File: src/rtl/mem_arb_pkg.sv
// Shared types and constants for the memory port arbiter.
// Arbitration policy is selected by the ARB_ROUND_ROBIN_EN macro (see mem_arb_pick).
package mem_arb_pkg;

  localparam int unsigned ADDR_W_DEF = 8;
  localparam int unsigned DATA_W_DEF = 32;
  localparam int unsigned DEPTH_DEF  = 128;

  // Memory acts on a rising edge only while its stage input equals this value
  localparam logic [2:0] MEM_STAGE_ACCESS = 3'd3;

  typedef enum logic [1:0] {
    IDLE  = 2'd0,
    ISSUE = 2'd1,
    RESP  = 2'd2
  } state_e;

  typedef enum logic {
    PORT_I = 1'b0,
    PORT_D = 1'b1
  } port_e;

  function automatic logic addr_in_range(input logic [31:0] addr, input int unsigned depth);
    return addr < depth;
  endfunction

endpackage

File: src/rtl/mem_port_arbiter_if.sv
// Requester-side and memory-side signals of the arbiter, grouped for connection.
// slave = arbiter view, master = requesters + memory view.
interface mem_port_arbiter_if
  import mem_arb_pkg::*;
#(
  parameter int unsigned ADDR_W = ADDR_W_DEF,
  parameter int unsigned DATA_W = DATA_W_DEF
);

  logic              i_req;
  logic [ADDR_W-1:0] i_addr;
  logic              i_ack;
  logic [DATA_W-1:0] i_rdata;

  logic              d_req;
  logic              d_we;
  logic [ADDR_W-1:0] d_addr;
  logic [DATA_W-1:0] d_wdata;
  logic              d_ack;
  logic [DATA_W-1:0] d_rdata;

  logic              err;
  logic              busy;

  logic              mem_write;
  logic              mem_read;
  logic [ADDR_W-1:0] mem_addr;
  logic [DATA_W-1:0] mem_wdata;
  logic [2:0]        mem_stage;
  logic [DATA_W-1:0] mem_rdata;

  modport slave (
    input  i_req, i_addr, d_req, d_we, d_addr, d_wdata, mem_rdata,
    output i_ack, i_rdata, d_ack, d_rdata, err, busy,
           mem_write, mem_read, mem_addr, mem_wdata, mem_stage
  );

  modport master (
    output i_req, i_addr, d_req, d_we, d_addr, d_wdata, mem_rdata,
    input  i_ack, i_rdata, d_ack, d_rdata, err, busy,
           mem_write, mem_read, mem_addr, mem_wdata, mem_stage
  );

endinterface

File: src/rtl/mem_arb_pick.sv
// Combinational two-way grant select. Fixed priority (D over I) by default;
// ARB_ROUND_ROBIN_EN grants the port not granted last on contention.
module mem_arb_pick
  import mem_arb_pkg::*;
(
  input  logic  i_req,
  input  logic  d_req,
`ifdef ARB_ROUND_ROBIN_EN
  input  port_e last_grant,
`endif
  output logic  valid_c,
  output port_e grant_c
);

  always_comb begin
    valid_c = i_req | d_req;
    grant_c = PORT_I;
    if (i_req && d_req) begin
`ifdef ARB_ROUND_ROBIN_EN
      grant_c = (last_grant == PORT_I) ? PORT_D : PORT_I;
`else
      grant_c = PORT_D;
`endif
    end else if (d_req) begin
      grant_c = PORT_D;
    end
  end

endmodule

File: src/rtl/mem_port_arbiter.sv
// Shares one single-port memory between fetch (I) and load/store (D) through an
// IDLE -> ISSUE -> RESP sequence. Policy macro: ARB_ROUND_ROBIN_EN.
module mem_port_arbiter
  import mem_arb_pkg::*;
#(
  parameter int unsigned ADDR_W = ADDR_W_DEF,
  parameter int unsigned DATA_W = DATA_W_DEF,
  parameter int unsigned DEPTH  = DEPTH_DEF
) (
  input  logic                clock,
  input  logic                reset_n,
  mem_port_arbiter_if.slave   bus
);

  state_e            state_q, state_d;
  port_e             grant_q, grant_d;
  logic              we_q, we_d;
  logic              rej_q, rej_d;
  logic [ADDR_W-1:0] addr_q, addr_d;
  logic [DATA_W-1:0] wdata_q, wdata_d;

  logic              i_ack_q, i_ack_d;
  logic              d_ack_q, d_ack_d;
  logic              err_q, err_d;
  logic              busy_q, busy_d;
  logic              mem_write_q, mem_write_d;
  logic              mem_read_q, mem_read_d;
  logic [ADDR_W-1:0] mem_addr_q, mem_addr_d;
  logic [DATA_W-1:0] mem_wdata_q, mem_wdata_d;
  logic [2:0]        mem_stage_q, mem_stage_d;

  logic              pick_valid;
  port_e             pick_grant;

`ifdef ARB_ROUND_ROBIN_EN
  port_e             last_grant_q, last_grant_d;
`endif

  mem_arb_pick u_pick (
    .i_req      (bus.i_req),
    .d_req      (bus.d_req),
`ifdef ARB_ROUND_ROBIN_EN
    .last_grant (last_grant_q),
`endif
    .valid_c    (pick_valid),
    .grant_c    (pick_grant)
  );

  // Next state, request latch and next values of the registered outputs
  always_comb begin
    state_d = state_q;
    grant_d = grant_q;
    we_d    = we_q;
    rej_d   = rej_q;
    addr_d  = addr_q;
    wdata_d = wdata_q;
`ifdef ARB_ROUND_ROBIN_EN
    last_grant_d = last_grant_q;
`endif

    unique case (state_q)
      IDLE: begin
        if (pick_valid) begin
          grant_d = pick_grant;
`ifdef ARB_ROUND_ROBIN_EN
          last_grant_d = pick_grant;
`endif
          if (pick_grant == PORT_D) begin
            we_d    = bus.d_we;
            addr_d  = bus.d_addr;
            wdata_d = bus.d_wdata;
          end else begin
            we_d    = 1'b0;
            addr_d  = bus.i_addr;
            wdata_d = '0;
          end
          // Out-of-range addresses never reach the memory
          rej_d   = !addr_in_range(32'(addr_d), DEPTH);
          state_d = rej_d ? RESP : ISSUE;
        end
      end
      ISSUE:   state_d = RESP;
      RESP:    state_d = IDLE;
      default: state_d = IDLE;
    endcase

    busy_d      = (state_d != IDLE);
    mem_stage_d = (state_d == ISSUE) ? MEM_STAGE_ACCESS : 3'd0;
    mem_write_d = (state_d == ISSUE) &&  we_d;
    mem_read_d  = (state_d == ISSUE) && !we_d;
    mem_addr_d  = (state_d == ISSUE) ? addr_d  : '0;
    mem_wdata_d = (state_d == ISSUE) ? wdata_d : '0;
    i_ack_d     = (state_d == RESP) && (grant_d == PORT_I);
    d_ack_d     = (state_d == RESP) && (grant_d == PORT_D);
    err_d       = (state_d == RESP) && rej_d;
  end

  always_ff @(posedge clock or negedge reset_n) begin
    if (!reset_n) begin
      state_q     <= IDLE;
      grant_q     <= PORT_I;
      we_q        <= 1'b0;
      rej_q       <= 1'b0;
      addr_q      <= '0;
      wdata_q     <= '0;
      i_ack_q     <= 1'b0;
      d_ack_q     <= 1'b0;
      err_q       <= 1'b0;
      busy_q      <= 1'b0;
      mem_write_q <= 1'b0;
      mem_read_q  <= 1'b0;
      mem_addr_q  <= '0;
      mem_wdata_q <= '0;
      mem_stage_q <= 3'd0;
`ifdef ARB_ROUND_ROBIN_EN
      last_grant_q <= PORT_I;
`endif
    end else begin
      state_q     <= state_d;
      grant_q     <= grant_d;
      we_q        <= we_d;
      rej_q       <= rej_d;
      addr_q      <= addr_d;
      wdata_q     <= wdata_d;
      i_ack_q     <= i_ack_d;
      d_ack_q     <= d_ack_d;
      err_q       <= err_d;
      busy_q      <= busy_d;
      mem_write_q <= mem_write_d;
      mem_read_q  <= mem_read_d;
      mem_addr_q  <= mem_addr_d;
      mem_wdata_q <= mem_wdata_d;
      mem_stage_q <= mem_stage_d;
`ifdef ARB_ROUND_ROBIN_EN
      last_grant_q <= last_grant_d;
`endif
    end
  end

  assign bus.i_ack     = i_ack_q;
  assign bus.d_ack     = d_ack_q;
  assign bus.err       = err_q;
  assign bus.busy      = busy_q;
  assign bus.mem_write = mem_write_q;
  assign bus.mem_read  = mem_read_q;
  assign bus.mem_addr  = mem_addr_q;
  assign bus.mem_wdata = mem_wdata_q;
  assign bus.mem_stage = mem_stage_q;

  // Memory output only changes in stage 3, so it is stable for the whole RESP cycle
  assign bus.i_rdata = (i_ack_q && !rej_q)          ? bus.mem_rdata : '0;
  assign bus.d_rdata = (d_ack_q && !rej_q && !we_q) ? bus.mem_rdata : '0;

endmodule

File: src/flat_wrapper.sv
// flat-port wrapper written by rule: the top's interface ports become plain ports
module mem_port_arbiter_flat import mem_arb_pkg::*;
#(
  parameter int unsigned ADDR_W = ADDR_W_DEF,
  parameter int unsigned DATA_W = DATA_W_DEF,
  parameter int unsigned DEPTH  = DEPTH_DEF
)
  (clock, reset_n, bus_i_req, bus_i_addr, bus_d_req, bus_d_we, bus_d_addr, bus_d_wdata, bus_mem_rdata, bus_i_ack, bus_i_rdata, bus_d_ack, bus_d_rdata, bus_err, bus_busy, bus_mem_write, bus_mem_read, bus_mem_addr, bus_mem_wdata, bus_mem_stage);
  mem_port_arbiter_if #(.ADDR_W(ADDR_W), .DATA_W(DATA_W)) bus_i ();
  input  logic clock;
  input  logic reset_n;
  input wire logic [$bits(bus_i.i_req)-1:0] bus_i_req;
  input wire logic [$bits(bus_i.i_addr)-1:0] bus_i_addr;
  input wire logic [$bits(bus_i.d_req)-1:0] bus_d_req;
  input wire logic [$bits(bus_i.d_we)-1:0] bus_d_we;
  input wire logic [$bits(bus_i.d_addr)-1:0] bus_d_addr;
  input wire logic [$bits(bus_i.d_wdata)-1:0] bus_d_wdata;
  input wire logic [$bits(bus_i.mem_rdata)-1:0] bus_mem_rdata;
  output wire logic [$bits(bus_i.i_ack)-1:0] bus_i_ack;
  output wire logic [$bits(bus_i.i_rdata)-1:0] bus_i_rdata;
  output wire logic [$bits(bus_i.d_ack)-1:0] bus_d_ack;
  output wire logic [$bits(bus_i.d_rdata)-1:0] bus_d_rdata;
  output wire logic [$bits(bus_i.err)-1:0] bus_err;
  output wire logic [$bits(bus_i.busy)-1:0] bus_busy;
  output wire logic [$bits(bus_i.mem_write)-1:0] bus_mem_write;
  output wire logic [$bits(bus_i.mem_read)-1:0] bus_mem_read;
  output wire logic [$bits(bus_i.mem_addr)-1:0] bus_mem_addr;
  output wire logic [$bits(bus_i.mem_wdata)-1:0] bus_mem_wdata;
  output wire logic [$bits(bus_i.mem_stage)-1:0] bus_mem_stage;
  assign bus_i.i_req = bus_i_req;
  assign bus_i.i_addr = bus_i_addr;
  assign bus_i.d_req = bus_d_req;
  assign bus_i.d_we = bus_d_we;
  assign bus_i.d_addr = bus_d_addr;
  assign bus_i.d_wdata = bus_d_wdata;
  assign bus_i.mem_rdata = bus_mem_rdata;
  assign bus_i_ack = bus_i.i_ack;
  assign bus_i_rdata = bus_i.i_rdata;
  assign bus_d_ack = bus_i.d_ack;
  assign bus_d_rdata = bus_i.d_rdata;
  assign bus_err = bus_i.err;
  assign bus_busy = bus_i.busy;
  assign bus_mem_write = bus_i.mem_write;
  assign bus_mem_read = bus_i.mem_read;
  assign bus_mem_addr = bus_i.mem_addr;
  assign bus_mem_wdata = bus_i.mem_wdata;
  assign bus_mem_stage = bus_i.mem_stage;
  mem_port_arbiter #(.ADDR_W(ADDR_W), .DATA_W(DATA_W), .DEPTH(DEPTH)) u_core (.clock(clock), .reset_n(reset_n), .bus(bus_i));
endmodule
File: config.mk
export PLATFORM = ihp-sg13g2
export DESIGN_NAME = mem_port_arbiter_flat
export DESIGN_NICKNAME = d
export VERILOG_FILES = /design/src/rtl/mem_arb_pkg.sv /design/src/rtl/mem_port_arbiter_if.sv /design/src/rtl/mem_arb_pick.sv /design/src/rtl/mem_port_arbiter.sv /design/src/flat_wrapper.sv
export SDC_FILE = /design/constraint.sdc
export NUM_CORES = 1
export LEC_CHECK = 0
export ABC_CLOCK_PERIOD_IN_PS = 1300
export BUFFER_PORTS_ARGS = -buffer_cell sg13g2_buf_2
export CAP_MARGIN = 20
export CORE_MARGIN = 35
export CORE_UTILIZATION = 40
export CTS_BUF_LIST = sg13g2_buf_8
export CTS_CLUSTER_DIAMETER = 80
export CTS_CLUSTER_SIZE = 4
export DETAILED_ROUTE_END_ITERATION = 8
export GPL_TIMING_DRIVEN = 0
export PLACE_DENSITY = 0.82
export SYNTH_ARGS = -nofsm -noshare
export SYNTH_HDL_FRONTEND = slang
export SYNTH_SLANG_ARGS = --single-unit
File: constraint.sdc
create_clock -name clock -period 1.3 [get_ports clock]
set_input_delay 0.195 -clock clock [delete_from_list [all_inputs] [get_ports clock]]
set_output_delay 0.195 -clock clock [all_outputs]
set_load 0.01 [all_outputs]
==> results of run 1 <==
## what timing repair did
action,4_1_cts,5_1_grt
endpoints found under the setup margin,24,47
gates resized for setup,2,4
pin swaps,0,1
hold buffers,0,0
hold endpoints to repair,0,0
setup buffers,0,2
## through the flow
stage / TNS [ns] / total power [W]
floorplan: 0 / 0.00256
global placement: 0 / 0.00290
detailed placement: -1.49 / 0.00294
CTS: 0 / 0.00384
global route: 0 / 0.00397
finish: 0 / 0.00383
## synthesized netlist by cell type, types with 2 or more instances
cell type	n
buf_8	3
nand2_1	4
nor2_1	4
o21ai_1	3
inv_1	6
a21oi_1	11
a221oi_1	2
dfrbpq_1	50
or2_1	2
nor3_1	9
and2_1	103
buf_1	13
## per-layer routing
layer   wire [um]  share of wire, %  GRT usage, %
Metal2      10800                66          21.8
Metal3       5310                33          8.56
Metal4        159              0.98             0
Metal5          0                 0             0
## state kept, by name, summed over array words and instances (netlist names)
name / flops
u_core.bus.i_ack: 1
u_core.bus.busy: 1
u_core.bus.d_ack: 1
u_core.bus.mem_read: 1
u_core.state_q: 1
u_core.bus.mem_wdata: 32
u_core.bus.err: 1
u_core.bus.mem_addr: 7
u_core.grant_q: 1
u_core.we_q: 1
u_core.rej_q: 1
u_core.bus.mem_stage: 1
u_core.bus.mem_write: 1
## worst max-delay path: stages (launching register included)
cell and delay (ns):
dfrbpq_1 0.22, nor3_2 0.17, buf_1 0.13, buf_2 0.13, and2_1 0.11, buf_2 0.09
## power by group through the flow
stage	sequential, W	combinational [W]	clock [W]
3_3_place_gp	0.00229	0.000611	0
4_1_cts	0.00228	0.000656	0.000908
5_1_grt	0.00229	0.000714	0.000967
3_5_place_dp	0.00229	0.000649	0
6_report	0.00228	0.000659	0.000892
2_1_floorplan	0.00231	0.000251	0
## cells by family (layout without fill, tap and decap cells)
group                  count (synthesis)  in the layout  share of synthesized area, %
AO/OA/AOI/OAI                         17             17                          4.20
buffers and inverters                 23            256                          5.28
flip-flops                            50             50                          61.0
multiplexers                           1              1                         0.452
other                                  1              2                         0.181
AND/OR/NAND/NOR                      128            128                          28.9
## area by class of cell
cell class / instances / area, um2 / share of cell area, %
buffer: 17 / 181 / 2.91
clock buffer: 9 / 212 / 3.40
clock inverter: 6 / 32.7 / 0.523
inverter: 6 / 32.7 / 0.523
multi-input combinational: 146 / 1360 / 21.8
sequential: 50 / 2450 / 39.3
tie: 2 / 14.5 / 0.233
timing repair buffer: 218 / 1960 / 31.4
## worst paths after layout
path                                       endpoint  slack, ns  cells after the start
min                        u_core.bus.mem_wdata[20]       0.17                      2
max in group asynchronous  u_core.bus.mem_wdata[15]       0.60                      3
max reg2reg                u_core.bus.mem_wdata[13]       0.16                      7
max                                  bus_d_rdata[2]       0.09                      5
min in group asynchronous   u_core.bus.mem_wdata[7]       0.33                      2
min reg2reg                         u_core.bus.busy       0.29                      1
==> results by group, run 1 <==
GRT
  – Vias in the first global route: ~2,300
  – Gr ovfl total: 0
  – Number of antenna violations at the first check in global routing: 0
  – First-pass GRT wire length: 21,200 um
  – Largest net degree at the start of global routing: 9
  – GRT Total Usage: 7.22%

Place
  – # port buffers: just under 200
  – Placed cell area: 0.00595 mm2
  – GP Congestion: 0.567
  – DP Worst Slack: -0.0773 ns
  – Estimated wirelength of the detail-placed design: roughly 14,000 um
  – Placed Instances: 437

Status
  – Status: completed

Drt
  – Vias post-DR: 2,250
  – Routed WL per cell: 35.9 um
  – Drt via density: 4.96
  – Routed Wire Length: 16,300 um
  – Final ANT Viol Nets: 0
  – Initial DRC count: about 120
  – DRC: 0
  – DR pass1 iterations: 4

Yosys
  – Yosys reg bits: 50
  – Post-Syn Area: 0.00402 mm2
  – Dominant cells by area after synthesis: dfrbpq_1 61%, and2_1 23%, a21oi_1 2.5%, buf_1 2.3%, nor3_1 2.0%
  – Library cells used by synthesis: 22
  – Area fraction of the dominant cell type after synthesis: 61.0%
  – Register area share after synthesis: 61.0%
  – Avg Cell Area, Syn: 18.3 um2
  – Yosys warning count: 1
  – Cells after Synth: 220
  – Synth area leader: dfrbpq_1
  – Synth Flop Type: dfrbpq_1

Power and ir drop
  – Comb power frac: about 17%
  – Reg power frac: 59.5%
  – PD cells: 614 mW/mm2
  – Peak VDD IR: 4840 uV
  – Leak: 251 nW
  – P_int: 0.00309 W
  – Sw frac: 19.4%
  – P_sw: between 0.0007 and 0.0008 W
  – Power share of the clock group: 23.3%

Final layout
  – # diodes: 0
  – Utilization after layout: 66.1%
  – Most common cell after layout, fill and taps aside: buf_2
  – Final Net Count: 535
  – Area grow syn2layout: 55.3%
  – Most frequent cells in the layout: 199 x buf_2, 103 x and2_1, 50 x dfrbpq_1, 31 x buf_1, 13 x buf_8
  – Share of layout cells above drive strength 1: a little under half
  – Final Non-Filler Cells: 454
  – Layout fillers: 465
  – Final instance area: a little over 0.006 mm2

STA
  – Worst slew pin tran: 0.231 ns
  – RSZ-0062 raised after global routing: no
  – Setup violations, final: 0
  – Max Slew Vio Count: 0
  – Setup Skew: approximately 0.0018 ns
  – Hold_ws: 0.169 ns
  – Max-fanout violation count: 0
  – Setup WS post-layout: 0.0858 ns
  – Slew Limit Headroom: between 90% and 100%
  – Fmax: 0.824 GHz
  – Fin crit period: 1.21 ns
  – Final Hold Viols: 0
  – Final period util: 93.4%

Floorplanning
  – Die Span Y: 170 um
  – Tap cells: 0
  – FP Rows: 25
  – Initial Utilization: 42.6%
  – Die W: 170 um
  – Die Area: 0.0290 mm2
  – Io pins: 198
  – Core region area: roughly 0.0094 mm2

CTS
  – Clock latency on the worst-skew pair: 0.17 ns
  – CTS Buf Count: 9
  – H-tree depth: 3
  – Clock tree sinks: 50
  – Root buf cell: buf_8
  – CTS tree: built
  – Clock buffer depth: 2
  – CTS clk-pin slew, worst paths: approximately 0.03 ns

Setup path
  – Crit path capture type: primary output
  – Worst-path fanout max: 8
  – Reg2reg start: u_core.bus.mem_stage[0]
  – Worst Setup SP: u_core.rej_q
  – Data required, critical path: 1.11 ns
  – Setup CP Type: reg2out
  – Critical Path AT: 1.02 ns
  – Setup crit start kind: flip-flop

Hold path
  – Worst Hold Class: in2reg
  – HP Start: bus_d_wdata[20]

Run
  – Max Cap Violations: 0
(Power assumes the default switching activity.)
==> run 2: changes to the inputs <==
REMOVE_ABC_BUFFERS = 1   (was default)
==> run 2 against run 1 <==
Effect of this change: non-clock buffer count is 9 lower; hold slack better by 0.0017 ns; design area is 1.5% lower; combinational power is 3% lower; die area stayed put; critical path type is now reg2reg.
==> results by group, run 2 (synthesis results as in run 1) <==
STA
  – Slew Limit Headroom: 91.1% (was 90.8%)
  – RSZ-0062 raised after global routing: no (unchanged)
  – Max Slew Vio Count: 0 (unchanged)
  – Setup TNS Final: 0 ns (unchanged)
  – Max-fanout violation count: 0 (unchanged)
  – Fmax: 0.828 GHz (was 0.824 GHz)
  – Final Hold Viols: 0 (unchanged)
  – Worst slew pin tran: 0.224 ns (was 0.231 ns)
  – Setup violations, final: 0 (unchanged)
  – Fin crit period: 1.21 ns (about the same)
  – Setup WS post-layout: 0.0920 ns (was 0.0858 ns)
  – Final period util: 92.9% (was 93.4%)
  – Setup Skew: 0.00279 ns (was 0.00177 ns)

Place
  – DP Worst Slack: -0.178 ns (was -0.0773 ns)
  – GP Congestion: 0.652 (was 0.567)
  – Placed Instances: 429 (was 437)
  – Estimated wirelength of the detail-placed design: 14,000 um (was 14,300 um)
  – # port buffers: 195 (unchanged)

Floorplanning
  – Core region area: 0.00943 mm2 (unchanged)
  – Initial Utilization: 42.6% (unchanged)
  – Die Area: 0.0290 mm2 (unchanged)
  – FP Rows: 25 (unchanged)
  – Tap cells: 0 (unchanged)
  – Die Span Y: 170 um (unchanged)
  – Die W: 170 um (unchanged)
  – Io pins: 198 (unchanged)

Power and ir drop
  – PD cells: 619 mW/mm2 (was 614 mW/mm2)
  – Power Total: 0.00380 W (was 0.00383 W)
  – Leak: 253 nW (was 251 nW)
  – Peak VDD IR: 7550 uV (was 4840 uV)

Setup path
  – Reg2reg end: u_core.bus.mem_wdata[10] (was u_core.bus.mem_wdata[13])
  – Path depth of the worst reg2reg path: 7 (unchanged)
  – Reg2reg start: u_core.bus.mem_stage[0] (unchanged)
  – Setup CP Type: reg2reg (was reg2out)
  – Setup crit start kind: flip-flop (unchanged)
  – Worst-path fanout max: 8 (unchanged)
  – Critical Path AT: 1.26 ns (was 1.02 ns)
  – R2r setup slk: 0.09 ns (was 0.16 ns)
  – Crit path capture type: flip-flop (was primary output)
  – Data required, critical path: 1.35 ns (was 1.11 ns)

Final layout
  – Utilization after layout: 65.1% (was 66.1%)
  – Largest register FFs: 32 (unchanged)
  – Final Non-Filler Cells: 445 (was 454)
  – Most frequent cells in the layout: 203 x buf_2, 103 x and2_1, 50 x dfrbpq_1, 18 x buf_1, 12 x inv_1 (was 199 x buf_2, 103 x and2_1, 50 x dfrbpq_1, 31 x buf_1, 13 x buf_8)
  – Layout fillers: 487 (was 465)
  – Sequential cell area: 0.00245 mm2 (unchanged)
  – Share of layout cells above drive strength 1: 49.0% (was 47.6%)
  – Multi-input gate area: 0.00135 mm2 (was 0.00136 mm2)
  – Area grow syn2layout: 52.9% (was 55.3%)
  – Final Net Count: 526 (was 535)
  – # diodes: 0 (unchanged)
  – Most common cell after layout, fill and taps aside: buf_2 (unchanged)

Hold path
  – Hold Path End: u_core.bus.mem_wdata[28] (was u_core.bus.mem_wdata[20])
  – HP Start: bus_d_wdata[28] (was bus_d_wdata[20])
  – Worst Hold Class: in2reg (unchanged)
  – Hold depth: 2 (unchanged)

Drt
  – Final ANT Viol Nets: 0 (unchanged)
  – DR pass1 iterations: 4 (unchanged)
  – DRC: 0 (unchanged)
  – Vias post-DR: 2,163 (was 2,250)
  – Initial DRC count: 140 (was 122)
  – Routed Wire Length: 15,700 um (was 16,300 um)
  – Drt via density: 4.86 (was 4.96)
  – Routed WL per cell: 35.3 um (was 35.9 um)

GRT
  – GRT Total Usage: 6.85% (was 7.22%)
  – Gr ovfl total: 0 (unchanged)
  – Vias in the first global route: 2,155 (was 2,271)
  – Number of antenna violations at the first check in global routing: 0 (unchanged)
  – Largest net degree at the start of global routing: 9 (unchanged)
  – First-pass GRT wire length: 20,200 um (was 21,200 um)

CTS
  – Clock latency on the worst-skew pair: 0.17 ns (about the same)
  – Hold-fix buffers, CTS: 0 (unchanged)
  – H-tree depth: 3 (unchanged)
  – Root buf cell: buf_8 (unchanged)
  – CTS Buf Count: 9 (unchanged)
  – CTS tree: built (unchanged)
  – CTS clk-pin slew, worst paths: 0.03 ns (about the same)
  – Clock buffer depth: 2 (unchanged)
  – Clock tree sinks: 50 (unchanged)

Run
  – Max Cap Violations: 0 (unchanged)

Status
  – Status: completed (unchanged)
run 2: power by group:
part,switching (W),internal [W],total [W]
combinational,0.000331,0.000308,0.000639
sequential,0.0000340,0.00224,0.00228
clock,0.000361,0.000523,0.000884
run 2: layout make-up:
type | instances | area share (%)
clock buffers | 9 | 3.46
multi-input cells | 146 | 21.9
clock inverters | 6 | 0.532
repair buffers | 226 | 33.4
flip-flops and latches | 50 | 39.9
inverters | 6 | 0.532
tie cells | 2 | 0.236
run 2: worst max-delay path, cell delays in order (launching register included):
cell	delay [ns]
dfrbpq_1	0.23
or2_1	0.13
buf_1	0.13
buf_2	0.15
nor3_2	0.08
buf_4	0.14
buf_2	0.12
and2_1	0.10
run 2: worst max-delay path by stage:
stage	endpoint	start	slack [ns]	cells after the start
after global routing	bus_d_rdata[21]	u_core.bus.d_ack	0.005	6
after floorplan	bus_d_rdata[0]	u_core.bus.d_ack	-0.17	3
final	u_core.bus.mem_wdata[10]	u_core.bus.mem_stage[0]	0.09	7
after global placement	bus_d_rdata[31]	u_core.bus.d_ack	-0.62	4
after CTS	bus_d_rdata[11]	u_core.bus.d_ack	0.02	7
after detailed placement	u_core.bus.mem_wdata[17]	u_core.bus.mem_stage[0]	-0.18	8
run 2: metrics by stage:
step	hold WS [ns]	cell area, um2
floorplan	0.248	3840
global placement	0.264	5610
detailed placement	0.270	5830
CTS	0.164	6090
global route	0.156	6140
finish	0.171	6140
run 2: per-layer routing:
layer   wire length [um]  vias to the layer above  global-route usage (%)  part of all wire [%]
Metal5                 0                        -                       0                     0
Metal2              7520                      957                    15.6                    48
Metal3              8060                       34                    12.1                    51
Metal1                 -                     1172                       -                     -
Metal4               141                        0                       0                  0.90
run 2: repair_timing:
item / in CTS / in global routing
gates resized for setup: 10 / 9
endpoints found under the setup margin: 45 / 34
setup buffers: 0 / 2
==> run 3: changes to the inputs <==
CAP_MARGIN = default   (was 20)
SETUP_SLACK_MARGIN = 0.5   (was default)
==> run 3 against run 2 <==
Effect of this change: final cell count increased by 6.1%; flip-flop and latch count unchanged; clock skew about the same; die area unchanged; non-clock buffer count increased by 27; clock-buffer cell count unchanged; critical endpoint is now bus_d_rdata[26]; largest cell class is now non-clock buffers; highest routed layer unchanged.
==> results by group, run 3 (synthesis results as in run 1) <==
Floorplanning
  – Die W: 170 um (unchanged)
  – Io pins: 198 (unchanged)
  – Core region area: 0.00943 mm2 (unchanged)
  – Die Span Y: 170 um (unchanged)
  – Tap cells: 0 (unchanged)
  – Initial Utilization: 42.6% (unchanged)
  – FP Rows: 25 (unchanged)
  – Die Area: 0.0290 mm2 (unchanged)

Drt
  – Wl on Metal2: 8680 um (was 7520 um)
  – Initial DRC count: 148 (was 140)
  – Vias post-DR: 2,430 (was 2,163)
  – Final ANT Viol Nets: 0 (unchanged)
  – Routed Wire Length: 17,700 um (was 15,700 um)
  – DRC: 0 (unchanged)
  – Routed Metal4 length: 421 um (was 141 um)
  – DR pass1 iterations: 4 (unchanged)
  – Metal3 wire length: 8600 um (was 8060 um)
  – Routed WL per cell: 37.5 um (was 35.3 um)
  – Drt via density: 5.15 (was 4.86)

Final layout
  – # diodes: 0 (unchanged)
  – Final Non-Filler Cells: 472 (was 445)
  – Most frequent cells in the layout: 198 x buf_2, 100 x and2_1, 47 x dfrbpq_1, 25 x buf_8, 24 x buf_1 (was 203 x buf_2, 103 x and2_1, 50 x dfrbpq_1, 18 x buf_1, 12 x inv_1)
  – Most common cell after layout, fill and taps aside: buf_2 (unchanged)
  – Layout fillers: 378 (was 487)
  – Share of layout cells above drive strength 1: 54.7% (was 49.0%)
  – Multi-input gate area: 0.00142 mm2 (was 0.00135 mm2)
  – Sequential cell area: 0.00245 mm2 (about the same)
  – Area grow syn2layout: 77.0% (was 52.9%)
  – Largest register FFs: 32 (unchanged)
  – Final Net Count: 553 (was 526)

STA
  – Hold_ws: 0.176 ns (was 0.171 ns)
  – Max-fanout violation count: 0 (unchanged)
  – Final Hold Viols: 0 (unchanged)
  – Setup violations, final: 0 (unchanged)
  – Fmax: 0.904 GHz (was 0.828 GHz)
  – Fin crit period: 1.11 ns (was 1.21 ns)
  – Slew Limit Headroom: 91.1% (about the same)
  – RSZ-0062 raised after global routing: yes (was no)
  – Final period util: 85.1% (was 92.9%)
  – Max Slew Vio Count: 0 (unchanged)
  – Worst slew pin tran: 0.222 ns (was 0.224 ns)
  – Setup Skew: 0.00309 ns (was 0.00279 ns)

Power and ir drop
  – Power Total: 0.00414 W (was 0.00380 W)
  – Leak: 230 nW (was 253 nW)
  – Peak VDD IR: 4180 uV (was 7550 uV)
  – PD cells: 582 mW/mm2 (was 619 mW/mm2)

GRT
  – First-pass GRT wire length: 22,300 um (was 20,200 um)
  – Largest net degree at the start of global routing: 9 (unchanged)
  – Vias in the first global route: 2,360 (was 2,155)
  – Gr ovfl total: 0 (unchanged)
  – GRT Total Usage: 7.51% (was 6.85%)
  – Number of antenna violations at the first check in global routing: 0 (unchanged)

Setup path
  – Worst-path fanout max: 8 (unchanged)
  – Crit path capture type: primary output (was flip-flop)
  – Setup crit start kind: flip-flop (unchanged)
  – Data required, critical path: 1.11 ns (was 1.35 ns)
  – Critical Path AT: 0.91 ns (was 1.26 ns)
  – Setup CP Type: reg2out (was reg2reg)

Place
  – Placed Instances: 429 (unchanged)
  – Estimated wirelength of the detail-placed design: 14,000 um (unchanged)
  – # port buffers: 195 (unchanged)
  – GP Congestion: 0.652 (unchanged)

CTS
  – Root buf cell: buf_8 (unchanged)
  – H-tree depth: 3 (unchanged)
  – Clock buffer depth: 2 (unchanged)
  – CTS Buf Count: 9 (unchanged)
  – CTS clk-pin slew, worst paths: 0.03 ns (about the same)
  – Clock latency on the worst-skew pair: 0.17 ns (about the same)
  – CTS tree: built (unchanged)
  – Clock tree sinks: 50 (unchanged)

Hold path
  – Worst Hold Class: in2reg (unchanged)

Status
  – Status: completed (unchanged)

Run
  – Max Cap Violations: 0 (unchanged)
[run 3: changes by cell type in the layout (fill, tap and decap cells not counted), moves of 3 or more]
cell,change
buf_8,+15
buf_16,+12
nor3_1,-8
nor3_2,+8
buf_1,+6
buf_2,-5
and2_1,-3
and2_2,+3
dfrbpq_1,-3
dfrbpq_2,+3
[run 3: worst max-delay path: stages (launching register included)]
cell and delay, ns:
dfrbpq_2 0.20, nor3_2 0.09, buf_2 0.11, buf_8 0.09
buf_16 0.07, and2_1 0.08, buf_2 0.10
[run 3: power by group]
group | switching [W] | internal, W
Combinational | 0.000426 | 0.000550
Sequential | 0.0000317 | 0.00225
Clock | 0.000361 | 0.000523
[run 3: path summary, 6_finish.rpt]
kind                                         from                  endpoint  cells after the start  slack (ns)
worst max-delay path                 u_core.rej_q           bus_d_rdata[26]                      6        0.19
worst min-delay path               bus_d_wdata[2]   u_core.bus.mem_wdata[2]                      2        0.18
worst max register to register  u_core.state_q[1]   u_core.bus.mem_wdata[1]                      8        0.27
worst min register to register     u_core.grant_q          u_core.bus.i_ack                      1        0.29
max in group asynchronous                 reset_n  u_core.bus.mem_wdata[10]                      4        0.57
min in group asynchronous                 reset_n  u_core.bus.mem_wdata[24]                      3        0.52
[run 3: final cells by class]
cell class,instances,area share [%]
Inverter,6,0.561
Tie cell,2,0.204
Clock inverter,6,0.459
Timing Repair Buffer,253,41.3
Multi-Input combinational cell,146,20.0
Sequential cell,50,34.5
Clock buffer,9,2.99
[run 3: what timing repair did]
item                                   in CTS  in global routing
setup endpoints to repair                 124                114
hold buffers                                0                  0
resized for setup                          86                 24
endpoints found under the hold margin       0                  0
pin swaps                                  70                 18
setup buffers                              22                  6
[run 3: stage by stage]
stage,setup TNS [ns],instance area (um2),util (%),setup slack (ns)
floorplan,-5.51,3840,-,-0.172
global placement,-32.09,5610,59.5,-0.622
detailed placement,-3.18,5830,61.8,-0.178
CTS,0,6880,72.9,0.204
global route,0,7110,75.4,0.147
finish,0,7110,75.4,0.193
[run 3: per-layer routing]
layer   global-route usage [%]  vias up  share of wire [%]
Metal4                       0        0                2.4
Metal2                    17.9     1151                 49
Metal1                       -     1224                  -
Metal3                    12.7       55                 49
Metal5                       0        -                  0
